===== src/rtl/fp_issue_ctrl.sv =====
// fp_issue_ctrl: issues one FP op at a time to the ALU, owns the FCC register
// and returns register results over a valid/ready writeback port.
module fp_issue_ctrl #(
    parameter int ALU_LAT = 2
) (
    input  logic        clk,
    input  logic        rst,
    input  logic        req_valid,
    output logic        req_ready,
    input  logic [5:0]  req_funct,
    input  logic [2:0]  req_cc,
    input  logic        req_tf,
    input  logic [4:0]  req_fd,
    input  logic [31:0] req_a,
    input  logic [31:0] req_b,
    output logic [31:0] alu_a,
    output logic [31:0] alu_b,
    output logic [5:0]  alu_funct,
    output logic [2:0]  alu_cc,
    input  logic [31:0] alu_result,
    input  logic [7:0]  alu_flags,
    output logic        wb_valid,
    input  logic        wb_ready,
    output logic [4:0]  wb_fd,
    output logic [31:0] wb_data,
    output logic [7:0]  fcc,
    output logic        busy,
    output logic        illegal
);
    typedef enum logic [1:0] {IDLE, EXEC, WB} state_t;
    state_t state, state_nx;
    logic [3:0] cnt;
    logic       tf;
    logic [4:0] fd;
    logic       accept, legal, done, is_cmp, wb_op;
    assign req_ready = state == IDLE && !rst;
    assign busy      = state != IDLE;
    assign wb_valid  = state == WB;
    assign accept    = req_valid && req_ready;
    assign legal     = req_funct <= 6'd7;
    assign done      = state == EXEC && cnt == 4'd0;
    assign is_cmp    = alu_funct >= 6'd2 && alu_funct <= 6'd6;
    // add/sub always write back; mov.s only when the selected FCC bit matches tf
    assign wb_op     = alu_funct < 6'd2 || (alu_funct == 6'd7 && fcc[alu_cc] == tf);
    always_comb begin
        state_nx = state;
        case (state)
            IDLE:    state_nx = accept && legal ? EXEC : IDLE;
            EXEC:    state_nx = cnt != 4'd0 ? EXEC : wb_op ? WB : IDLE;
            WB:      state_nx = wb_ready ? IDLE : WB;
            default: state_nx = IDLE;
        endcase
    end
    always_ff @(posedge clk or posedge rst) begin
        if (rst) begin
            state     <= IDLE;
            fcc       <= '0;
            wb_data   <= '0;
            wb_fd     <= '0;
            alu_a     <= '0;
            alu_b     <= '0;
            alu_funct <= '0;
            alu_cc    <= '0;
            tf        <= 1'b0;
            fd        <= '0;
            cnt       <= '0;
            illegal   <= 1'b0;
        end else begin
            state   <= state_nx;
            illegal <= accept && !legal;
            if (accept && legal) begin
                alu_a     <= req_a;
                alu_b     <= req_b;
                alu_funct <= req_funct;
                alu_cc    <= req_cc;
                tf        <= req_tf;
                fd        <= req_fd;
                cnt       <= 4'(ALU_LAT - 1);
            end
            if (state == EXEC && cnt != 4'd0)
                cnt <= cnt - 4'd1;
            if (done && is_cmp)
                fcc[alu_cc] <= alu_flags[alu_cc];
            if (done && wb_op) begin
                wb_data <= alu_result;
                wb_fd   <= fd;
            end
        end
    end
endmodule


===== config.mk =====
export PLATFORM = asap7
export DESIGN_NAME = fp_issue_ctrl
export DESIGN_NICKNAME = d
export VERILOG_FILES = /design/src/rtl/fp_issue_ctrl.sv
export SDC_FILE = /design/constraint.sdc
export NUM_CORES = 1
export LEC_CHECK = 0
export ABC_CLOCK_PERIOD_IN_PS = 660
export BUFFER_PORTS_ARGS = -buffer_cell BUFx4_ASAP7_75t_R
export CORE_AREA = 1 1 15.3 15.5
export CORNER = BC
export CTS_CLUSTER_SIZE = 8
export DETAILED_ROUTE_END_ITERATION = 7
export DIE_AREA = 0 0 16.3 16.5
export PLACE_DENSITY_LB_ADDON = 0.2
export SETUP_SLACK_MARGIN = 2.0
export SLEW_MARGIN = 20
export SYNTH_ARGS = -nofsm -noshare
export SYNTH_HDL_FRONTEND = slang
export SYNTH_SLANG_ARGS = --single-unit

===== constraint.sdc =====
# times in ps, capacitances in fF
create_clock -name clk -period 660 [get_ports clk]
set_input_delay 165 -clock clk [delete_from_list [all_inputs] [get_ports clk]]
set_output_delay 165 -clock clk [all_outputs]
set_load 0.5 [all_outputs]

# --- Yosys cells after proc, flatten, opt, wreduce, memory -nomap -nowiden ---
# Index checks and enable logic that the tools add are counted.
word_totals:
  mem_count: 0
  ram_bits: 0
  register_bits: 131
  inputBits: 123
  rom_bits: 0
  out_inout_bits: 122
  latch_bits: 0
classes:
  shifts: 0
  n_reduce_logical: 19
  order_cmp: 6
  mux: 14
  div_mod_pow: 0
  n_eq_ne: 4
  multipliers: 0
  bitwise_logic: 0
  addsub: 1
ops:
  columns: ["op", "n"]
  rows:
  - ["less-or-equal comparator 6 x 3 -> 1 bit, second input constant", 2]
  - ["logical AND 1 bit", 11]
  - ["bitwise mux 8 bit", 1]
  - ["2-to-1 mux 4 bit", 2]
  - ["binary-select mux 1 bit (select 3 bit)", 2]
  - ["equality test 6 x 3 -> 1 bit, second input constant", 1]
  - [">= comparator 6 x 2 -> 1 bit, second input constant", 1]
  - ["< comparator 6 x 2 -> 1 bit, second input constant", 1]
  - ["2-to-1 mux 2 bit", 3]
  - ["one-hot mux 2 bit (3 select lines)", 1]
  - ["logical NOT 4 bit", 1]
  - ["< comparator 3 x 4 -> 1 bit, second input constant", 1]
  - ["2-to-1 mux 1 bit", 4]
  - ["nonzero test 2 bit", 2]
  - ["nonzero test 4 bit", 1]
  - ["subtractor 4 x 1 -> 4 bit, second input constant", 1]
  - ["demux 1 bit (select 3 bit)", 1]
  - [">= comparator 3 x 1 -> 1 bit, second input constant", 1]
  - ["equality test 2 x 1 -> 1 bit, second input constant", 1]
  - ["equality test 2 bit, second input constant", 1]
  - ["logical NOT 1 bit", 2]
  - ["logical NOT 2 bit", 1]
  - ["equality test 1 bit", 1]
  - ["logical OR 1 bit", 1]

# --- Logic depth before layout (Yosys ltp) ---
# Gate-level depths: netlist of the first run.
logic_depth:
  word_depth: 8
  mapped_depth: 10
  depth_no_buf: 6

# --- Least setup slack after synthesis of the first run ---
# OpenSTA, ideal clock, no wires.
synth_timing:
  path_kind: "input to output"
  start: "in rst"
  end: "out req_ready"
  setup_slack_ps: 323.4
  arrival_ps: 171.6
  n_path_buf: 0
  cell_stages: 1
  cell_sequence: "NOR2x1"
synth_between:
  elab_chain_cells: 2
synth_lines:
  columns: ["item", "line_no", "rtl"]
  rows:
  - ["from (decl)", "7", "input logic rst,"]
  - ["logical NOT 1 bit (no line)", null, null]
  - ["logical AND 1 bit", "36", "assign req_ready = state == IDLE && !rst;"]
  - ["to (decl)", "9", "output logic req_ready,"]
# Every way passes these cells.

# --- Worst setup path in the final report of the first run ---
layout_timing:
  start: "reg alu_cc[0]"
  end: "reg wb_data[30]"
layout_between:
  elab_chain_cells: 6
layout_lines:
  columns: ["item", "line_no", "rtl"]
  rows:
  - ["from (decl)", "19", "output logic [2:0] alu_cc,"]
  - ["from (signal assigned)", "75", "alu_cc <= req_cc;"]
  - ["binary-select mux 1 bit (select 3 bit)", "44", "assign wb_op = alu_funct < 6'd2 || (alu_funct == 6'd7 && fcc[alu_cc] == tf);"]
  - ["2-to-1 mux 1 bit (implied by the code)", "44", null]
  - ["equality test 1 bit", "44", null]
  - ["logical AND 1 bit", "44", null]
  - ["logical OR 1 bit", "44", null]
  - ["logical AND 1 bit", "84", "if (done && wb_op) begin"]
  - ["to (signal assigned)", "85", "wb_data <= alu_result;"]
  - ["to (decl)", "25", "output logic [31:0] wb_data,"]
# Every way passes these cells. The select of a mux whose other input is x is not followed.
# A chain may end at the register's enable or synchronous reset.

==> out/results.tsv, run 1 <==
stage	metric	value	unit
clock_tree	CTS Buf Count	17	
yosys	Cell variety after synth	32	
clock_tree	CTS root buf	BUFx4	
final_layout	Area Overhead vs Synth	28.8	%
sta	count of final setup violators	0	
route	DR vias	9266	
placed_design	Final Wtd Congestion	0.575	
clock_tree	htree depth	4	
setup_path	reg-to-reg endpoint	wb_data[30]	
clock_tree	CTS tree	done	
setup_path	FF-to-FF Start	alu_cc[0]	
clock_tree	CTS resizes	0	
clock_tree	clk sinks	131	
die	IO Pins	245	
die	starting density of the core	0.582	
setup_path	reg2reg setup slack	264	ps
min_path	Hold WC Path Type	register to register	
power_and_ir_drop	worst vdd ir	2.92	mV
outcome	status	finished, final reports clean	
global_route	total gr overflow	0	
setup_path	Crit path depth	7	
sta	Hold WS	40.2	ps
setup_path	CP Capture Point	wb_data[30]	
setup_path	Critical Path RT	706	ps
global_route	first-pass GRT wire length	4240	um
die	Die W	16.3	um
setup_path	Crit Path Category	register to register	
die	die height	16.5	um
placed_design	I/O Buffers	244	
yosys	sequential element share of the synthesized area	0.418	
yosys	synthesized flop and latch total	131	
sta	f_max	2.53	GHz
placed_design	pre-CTS setup slack	265	ps
sta	RSZ-0062 raised after global routing	no	
sta	fin crit share	0.599	
setup_path	Buf/Inv on CP	1	
power_and_ir_drop	Seq pwr share	0.300	
sta	Slew HR	0.336	
setup_path	CP Max Fanout	27	
setup_path	Critical Path End Type	register	
global_route	largest net degree at the start of global routing	84	
setup_path	max incr delay on CP	76	ps
clock_tree	postcts setup bufs	0	
final_layout	final net count	1347	
yosys	syn avg cell area	0.132	um2
power_and_ir_drop	Sw Share	0.374	
route	drt total wl	2670	um
route	routed len/inst	1.99	um
sta	Final WS setup	264	ps
power_and_ir_drop	Sw Pwr	498	uW
route	First DRT Iteration DRCs	173	
setup_path	worst endpoint data arrival time	441	ps
setup_path	crit path from	alu_cc[0]	
power_and_ir_drop	static leakage	0.0905	uW
clock_tree	Worst-Skew Late Latency	62	ps
setup_path	slowest stage cell, crit path	DFFASRHQNx1	
clock_tree	clk slew on worst S/H paths	12	ps
power_and_ir_drop	power share of the clock group	0.230	
die	die area	269	um2
power_and_ir_drop	Internal	835	uW
sta	Worst Tran Pin Value	212	ps
clock_tree	Post-CTS Hold Buffers	0	
sta	max-slew violations	0	
route	DR vias/cell	6.90	
global_route	vias in the first global route	8827	
sta	setup tns final	0	ps
sta	Hold Violations, Final	0	
power_and_ir_drop	Pwr per Cell Area	8730	mW/mm2
setup_path	Top delay family on crit path	simple AND/OR/NAND/NOR gates	
final_layout	antenna cells	0	
yosys	Syn Inst Count	896	
final_layout	share of cells above drive strength 1	0.370	
setup_path	Worst R2R Path Depth	7	
setup_path	critical-path cell list	NAND2x1, OA211x2, OR3x1, AOI21x1, BUFx3, AOI22x1, AND5x1	
final_layout	FILL cells	1064	
placed_design	Post-DP HPWL	1900	um
die	Core ar.	204	um2
route	Remaining DRCs	0	
clock_tree	clock tree buffer depth	2	
die	# rows	53	
run	max cap viols	0	
global_route	GRT Total Usage	0.122	
setup_path	Setup crit start kind	register	
route	post-route ant nets	0	
sta	Final min period	396	ps
power_and_ir_drop	part of the power in combinational logic	0.470	
yosys	Netlist Area Pre-Place	119	um2
sta	Layout Skew	4.28	ps
route	TritonRoute pass-1 iters	4	
yosys	Yosys Warn Count	1	
## worst reg2reg max path, stage delays in order (launching register included)
cell and delay (ps):
DFFASRHQNx1 76, NAND2x1 22, OA211x2 22, OR3x1 64
AOI21x1 75, BUFx3 57, AOI22x1 33, AND5x1 31
## per-stage QoR
step	power, uW	std cells	area, um2	utilization
3_5_place_dp	1030	1311	147	0.720
3_3_place_gp	1020	1309	146	0.717
6_report	1330	1343	153	0.749
2_1_floorplan	878	1026	124	-
4_1_cts	1340	1343	153	0.749
5_1_grt	1380	1343	153	0.749
## per-layer routing
| metal | share of wire | track usage | up-vias | wire [um] |
|---|---|---|---|---|
| M5 | 0.057 | 0.0428 | 0 | 152 |
| M1 | - | - | 3515 | - |
| M6 | 0 | 0 | 0 | 0 |
| M7 | 0 | 0 | - | 0 |
| M4 | 0.15 | 0.0654 | 166 | 409 |
| M2 | 0.31 | 0.252 | 4859 | 820 |
| M3 | 0.48 | 0.242 | 726 | 1290 |
## how the worst min path moves through the flow
stage / end / from / cells after the start
floorplan: cnt[3] / cnt[3] / 1
detailed placement: cnt[3] / cnt[3] / 1
finish: cnt[3] / cnt[3] / 1
global placement: cnt[3] / cnt[3] / 1
global route: cnt[3] / cnt[3] / 1
CTS: cnt[3] / cnt[3] / 1
## power by group through the flow
stage | Combinational, uW | Sequential, uW | Clock, uW
floorplan | 483 | 395 | 0
global placement | 618 | 404 | 0
detailed placement | 626 | 405 | 0
CTS | 627 | 400 | 309
global route | 654 | 404 | 318
finish | 627 | 400 | 307
## cell usage in the layout, fill, tap and decap left out, drive strengths merged, types with 5 or more instances in the layout
cell | netlist | final
AND2 | 45 | 45
NAND2 | 89 | 89
DFFASRHQN | 131 | 131
NOR2 | 73 | 73
BUF | 76 | 273
OAI21 | 7 | 7
AND3 | 9 | 9
TIEHI | 1 | 131
AND5 | 10 | 10
AOI21 | 30 | 30
CKINVDC | 0 | 5
OR4 | 31 | 31
OR3 | 46 | 46
OA21 | 82 | 82
INV | 128 | 137
AND4 | 51 | 51
AO21 | 38 | 38
AOI22 | 37 | 37
## cells by family (layout without fill, tap and decap cells)
logic type / after synthesis / in the layout / synth area share
and+or+nand+nor: 358 / 358 / 0.285
buffers and inverters: 204 / 415 / 0.107
DFF: 131 / 131 / 0.418
other: 1 / 131 / 0.000369
AOI/OAI and AO/OA: 201 / 201 / 0.188
xor gates and xnor gates: 1 / 1 / 0.00135
## cell type report
type / instances / area (um2) / share of cell area
Clock buffer: 18 / 3.44 / 0.0225
Multi-Input combinational cell: 560 / 56.3 / 0.369
Tie cell: 131 / 5.73 / 0.0375
Timing Repair Buffer: 255 / 26.4 / 0.173
Sequential cell: 131 / 49.7 / 0.325
Clock inverter: 14 / 2.49 / 0.0163
Tap cell: 106 / 3.09 / 0.0202
Inverter: 128 / 5.69 / 0.0372
## state kept, by name, summed over array words and instances (netlist names)
signal,count
state,2
alu_a,32
cnt,4
alu_funct,6
fcc,8
wb_data,32
alu_cc,3
illegal,1
fd,5
alu_b,32
tf,1
wb_fd,5
## synth_stat cells (all sizes together)
cell type | n | share of area
AOI21 | 30 | 0.029
AND2 | 45 | 0.034
AO21 | 38 | 0.028
AND3 | 9 | 0.0068
OR4 | 31 | 0.027
OA211 | 4 | 0.0039
AND4 | 51 | 0.047
AO221 | 1 | 0.0012
OR3 | 46 | 0.034
OAI22 | 1 | 0.0012
INV | 128 | 0.048
DFFASRHQN | 131 | 0.42
OAI21 | 7 | 0.0069
OA21 | 82 | 0.071
AOI22 | 37 | 0.045
TIEHI | 1 | 0.00037
NOR2 | 73 | 0.054
OR2 | 4 | 0.0029
AO32 | 1 | 0.00098
AND5 | 10 | 0.014
BUF | 76 | 0.059
NAND2 | 89 | 0.066
XNOR2 | 1 | 0.0014
Note: power is estimated with default switching activity, not from simulation.
==> inputs of run 2 (changes only) <==
Settings changed: ABC_CLOCK_PERIOD_IN_PS 660 to 344, CORE_AREA 1 1 15.3 15.5 to 1 1 16.7 16.9, DIE_AREA 0 0 16.3 16.5 to 0 0 17.7 17.9.
Clock period 660 ps to 344 ps, I/O delays scaled along.
==> run 2 against run 1 <==
Effect of this change:
- global-route usage decreased by 1.7 points
- sequential power increased by 92%
- worst hold slack got worse by 2.3 ps
- critical path depth increased by 1
- core utilization decreased by 12 points
- fmax increased by 31%
- wire length increased by 3.7%
- clock skew decreased by 0.38 ps
- total power increased by 92%
==> out/results.tsv, run 2 (same netlist as run 1, synthesis figures left out) <==
stage	metric	value	unit	change
outcome	status	finished, final reports clean		
setup_path	Critical Path RT	391	ps	-315 ps
global_route	first-pass GRT wire length	4350	um	+2.7%
die	starting density of the core	0.484		-0.0978
route	drt total wl	2770	um	+3.7%
final_layout	most common cell after layout, fill and taps aside	BUFx4		
sta	Worst Tran Pin Value	200	ps	-12.5 ps
die	Core ar.	245	um2	+20%
final_layout	Area Overhead vs Synth	29.5	%	
die	die area	317	um2	+18%
die	Die W	17.7	um	+8.6%
clock_tree	CTS tree	done		
route	post-route ant nets	0		unchanged
final_layout	most frequent cells in the layout	BUFx4 (245), DFFASRHQNx1 (131), TIEHIx1 (131)		
sta	f_max	3.31	GHz	+31%
clock_tree	CTS Buf Count	17		unchanged
setup_path	CP Capture Point	wb_data[29]		
route	First DRT Iteration DRCs	237		+37%
setup_path	worst endpoint data arrival time	348	ps	-93 ps
sta	Slew HR	0.375		+0.0389
setup_path	Crit Path Category	register to register		
global_route	vias in the first global route	8704		-1.4%
min_path	hold depth	2		+1
global_route	largest net degree at the start of global routing	58		-31%
die	# rows	58		+9.4%
sta	count of final setup violators	0		unchanged
setup_path	FF-to-FF Start	alu_cc[0]		
route	routed len/inst	2.03	um	+2.0%
placed_design	Final Wtd Congestion	0.566		-1.5%
final_layout	Design Area, Final	154	um2	+0.59%
clock_tree	CTS root buf	BUFx4		
route	DR vias/cell	6.86		-0.53%
setup_path	reg2reg setup slack	42	ps	-222 ps
sta	fin crit share	0.877		+0.278
final_layout	antenna cells	0		unchanged
placed_design	Placed Cells	1334		+1.8%
setup_path	crit path from	alu_cc[0]		
clock_tree	clk slew on worst S/H paths	13	ps	about the same
sta	max-slew violations	0		unchanged
die	die height	17.9	um	+8.5%
sta	Final min period	302	ps	-93.9 ps
route	TritonRoute pass-1 iters	4		unchanged
clock_tree	clk sinks	131		unchanged
min_path	Hold WC Path Type	input pin to register		
sta	RSZ-0062 raised after global routing	no		
route	DR vias	9375		+1.2%
run	max cap viols	0		unchanged
final_layout	final std cells w/o fill	1366		+1.7%
power_and_ir_drop	static leakage	0.0917	uW	+1.3%
sta	Layout Skew	3.89	ps	-0.381 ps
clock_tree	Worst-Skew Late Latency	63	ps	about the same
clock_tree	postcts setup bufs	0		unchanged
global_route	GRT Total Usage	0.105		-0.0169
setup_path	Worst R2R Path Depth	8		+1
final_layout	final net count	1360		+0.97%
route	M3 WL	1280	um	-0.54%
power_and_ir_drop	worst vdd ir	5.36	mV	+83%
clock_tree	CTS resizes	0		unchanged
clock_tree	htree depth	4		unchanged
route	Remaining DRCs	0		unchanged
sta	Hold Violations, Final	0		unchanged
die	IO Pins	245		unchanged
sta	setup tns final	0	ps	unchanged
clock_tree	Post-CTS Hold Buffers	0		unchanged
setup_path	Critical Path End Type	register		
setup_path	CP Max Fanout	24		-11%
placed_design	I/O Buffers	244		unchanged
route	routed wire length on M4	428	um	+4.6%
sta	Hold WS	37.9	ps	-2.32 ps
clock_tree	clock tree buffer depth	2		unchanged
final_layout	Largest regs	alu_a (32), alu_b (32), wb_data (32)		
route	M2 WL	932	um	+14%
placed_design	Post-DP HPWL	2020	um	+6.1%
placed_design	placed inst area	148	um2	+0.77%
global_route	total gr overflow	0		unchanged
power_and_ir_drop	Pwr per Cell Area	16700	mW/mm2	+91%
setup_path	Setup crit start kind	register		
final_layout	share of cells above drive strength 1	0.377		+0.00655
setup_path	reg-to-reg endpoint	wb_data[29]		
[run 2: cell types whose count changed in the layout (fill, tap and decap cells not counted), sizes merged]
cell and change:
INV +2, CKINVDC -1, BUF +12
[run 2: layout make-up]
class | count | area [um2]
Fill cell | 1390 | 91.5
Multi-Input combinational cell | 560 | 56.3
Sequential cell | 131 | 49.7
Timing Repair Buffer | 268 | 27.2
Tie cell | 131 | 5.73
Inverter | 128 | 5.69
Tap cell | 116 | 3.38
Clock buffer | 17 | 3.37
Clock inverter | 15 | 2.33
[run 2: through the flow]
stage,util,setup WS (ps),power (uW)
after floorplan,-,14.1,1680
after global placement,0.604,51.9,1980
after detailed placement,0.604,49.5,1990
after CTS,0.627,45.7,2580
after global routing,0.627,34.2,2650
final,0.627,42.3,2570
[run 2: how the worst min path moves through the flow]
stage               startpoint      end  slack, ps
global placement        cnt[3]   cnt[3]         40
detailed placement      cnt[3]   cnt[3]         41
global route         req_valid  illegal         34
floorplan               cnt[3]   cnt[3]         38
finish               req_valid  illegal         38
CTS                  req_valid  illegal         36
[run 2: layer usage]
layer	GRT usage	vias up	share of wire
M1	-	3541	-
M2	0.224	5009	0.34
M3	0.197	680	0.46
M4	0.0677	143	0.15
M5	0.0339	2	0.047
M6	0	0	0
M7	0	-	0
[run 2: worst max-delay path, stage by stage, from the launching register on]
cell         delay [ps]
DFFASRHQNx1          77
NAND2x1               9
OA211x2              27
OR3x1                28
BUFx3                29
NAND2x1              21
BUFx3                34
OR4x1                20
AND5x1               30
[run 2: power by group]
group          internal [uW]  switching (uW)  total (uW)
combinational            643             565        1210
sequential               654             114         768
clock                    306             282         589
total                   1600             962        2570
==> inputs of run 3 (changes only) <==
Settings changed: CORE_AREA 1 1 16.7 16.9 to 1 1 16.6 16.8, CTS_BUF_LIST set to BUFx4_ASAP7_75t_R, CTS_CLUSTER_SIZE 8 to not set, DIE_AREA 0 0 17.7 17.9 to 0 0 17.6 17.8, GPL_TIMING_DRIVEN set to 0.
==> run 3 against run 2 <==
Effect of this change:
- clock power down 24%
- fmax up 4.9%
- register-to-register slack gained 35 ps
- critical endpoint is now alu_funct[1]
==> out/results.tsv, run 3 (same netlist as run 1, synthesis figures left out) <==
stage	metric	value	unit	change
final_layout	FILL cells	1365		-1.8%
route	DR vias/cell	6.74		-1.8%
sta	count of final setup violators	0		unchanged
final_layout	Multi-input gate area	56.3	um2	about the same
clock_tree	Worst-Skew Late Latency	58	ps	-5 ps
global_route	M2 GRT Util	0.249		+0.0256
placed_design	Final Wtd Congestion	0.577		+2.0%
global_route	GRT Total Usage	0.115		+0.00965
global_route	M4 usage	0.0723		+0.00465
clock_tree	postcts setup bufs	0		unchanged
final_layout	most frequent cells in the layout	BUFx4 (261), DFFASRHQNx1 (131), TIEHIx1 (131)		
setup_path	Crit Path Category	register to output pin		
final_layout	final net count	1415		+4.0%
sta	Hold WS	40.8	ps	+2.89 ps
die	Die W	17.6	um	-0.56%
route	Remaining DRCs	0		unchanged
clock_tree	htree depth	4		unchanged
setup_path	Critical Path End Type	output pin		
setup_path	Critical Path RT	258	ps	-133 ps
clock_tree	clk sinks	131		unchanged
die	Core ar.	244	um2	-0.69%
global_route	vias in the first global route	9119		+4.8%
clock_tree	clk slew on worst S/H paths	21	ps	+8 ps
final_layout	Reg area	49.7	um2	unchanged
sta	f_max	3.48	GHz	+4.9%
final_layout	most common cell after layout, fill and taps aside	BUFx4		
clock_tree	CTS root buf	BUFx4		
route	First DRT Iteration DRCs	203		-14%
clock_tree	CTS tree	done		
clock_tree	CTS resizes	0		unchanged
power_and_ir_drop	worst vdd ir	5.31	mV	-0.88%
sta	Worst Tran Pin Value	81.0	ps	-119 ps
route	post-route ant nets	0		unchanged
clock_tree	Post-CTS Hold Buffers	0		unchanged
route	TritonRoute pass-1 iters	4		unchanged
final_layout	Design Area, Final	159	um2	+3.6%
final_layout	Largest regs	alu_a (32), alu_b (32), wb_data (32)		
sta	max-slew violations	0		unchanged
die	# rows	58		unchanged
global_route	total gr overflow	0		unchanged
sta	Layout Skew	5.68	ps	+1.78 ps
final_layout	Area Overhead vs Synth	34.2	%	
setup_path	Setup crit start kind	register		
global_route	GR peak layer	M2		
final_layout	share of cells above drive strength 1	0.402		+0.0247
placed_design	I/O Buffers	244		unchanged
outcome	status	finished, final reports clean		
sta	RSZ-0062 raised after global routing	no		
clock_tree	CTS Buf Count	17		unchanged
setup_path	worst endpoint data arrival time	202	ps	-147 ps
global_route	M3 GRT Util	0.212		+0.0155
global_route	largest net degree at the start of global routing	45		-22%
sta	Slew HR	0.747		+0.372
sta	fin crit share	0.836		-0.0411
die	starting density of the core	0.487		+0.00336
run	max cap viols	0		unchanged
route	drt total wl	2930	um	+5.7%
global_route	first-pass GRT wire length	4600	um	+5.7%
route	DR vias	9581		+2.2%
clock_tree	clock tree buffer depth	2		unchanged
power_and_ir_drop	static leakage	0.0957	uW	+4.4%
power_and_ir_drop	Pwr per Cell Area	15700	mW/mm2	-6.1%
placed_design	placed inst area	154	um2	+3.8%
setup_path	CP Max Fanout	10		-58%
min_path	Hold WC Path Type	input pin to register		
route	routed len/inst	2.06	um	+1.6%
power_and_ir_drop	Final Total Pwr	2500	uW	-2.7%
sta	Final min period	288	ps	-14.1 ps
die	die area	313	um2	-1.1%
die	die height	17.8	um	-0.56%
die	IO Pins	245		unchanged
placed_design	Post-DP HPWL	2240	um	+11%
sta	Hold Violations, Final	0		unchanged
final_layout	antenna cells	0		unchanged
## run 3: cell types whose count changed in the layout (fill, tap and decap cells not counted), sizes merged
| cell | previous run | this run |
|---|---|---|
| BUF | 285 | 340 |
| CKINVDC | 4 | 10 |
| INV | 139 | 133 |
## run 3: cell type report
class                   count  area share
flip-flops and latches    131       0.312
clock inverters            15      0.0243
well taps                 116      0.0212
repair buffers            247       0.162
plain buffers              76      0.0441
tie cells                 131      0.0360
multi-input cells         560       0.354
clock buffers              17      0.0109
inverters                 128      0.0356
## run 3: critical path, stage by stage, from the launching register on
cell and delay, ps:
DFFASRHQNx1 54, INVx1 33, BUFx2 32, BUFx4 23
## run 3: stage by stage
step | utilization | TNS [ps] | cells | worst slack [ps]
after global routing | 0.654 | 0 | 1421 | 46.8
after CTS | 0.654 | 0 | 1421 | 58.0
after detailed placement | 0.631 | 0 | 1389 | 76.0
after global placement | 0.627 | -9081 | 1386 | -74.1
after floorplan | - | 0 | 1026 | 14.1
final | 0.654 | 0 | 1421 | 56.4
## run 3: power by group
part / internal, uW / switching (uW)
Sequential: 650 / 103
Combinational: 690 / 605
Clock: 162 / 287
## run 3: routing by layer
metal,routed length (um),vias to the layer above
M7,0,-
M6,0,0
M5,144,0
M4,448,153
M3,1360,684
M2,980,5093
M1,-,3651
## run 3: worst paths after layout
check | startpoint | endpoint | slack [ps] | depth (start not counted)
worst max-delay path | alu_funct[1] | alu_funct[1] | 56 | 3
worst min-delay path | req_valid | illegal | 41 | 2
worst max register to register | alu_funct[1] | wb_data[4] | 77 | 7
worst min register to register | cnt[3] | cnt[3] | 42 | 1
max in group asynchronous | rst | wb_data[20] | 218 | 4
min in group asynchronous | rst | alu_a[3] | 41 | 2
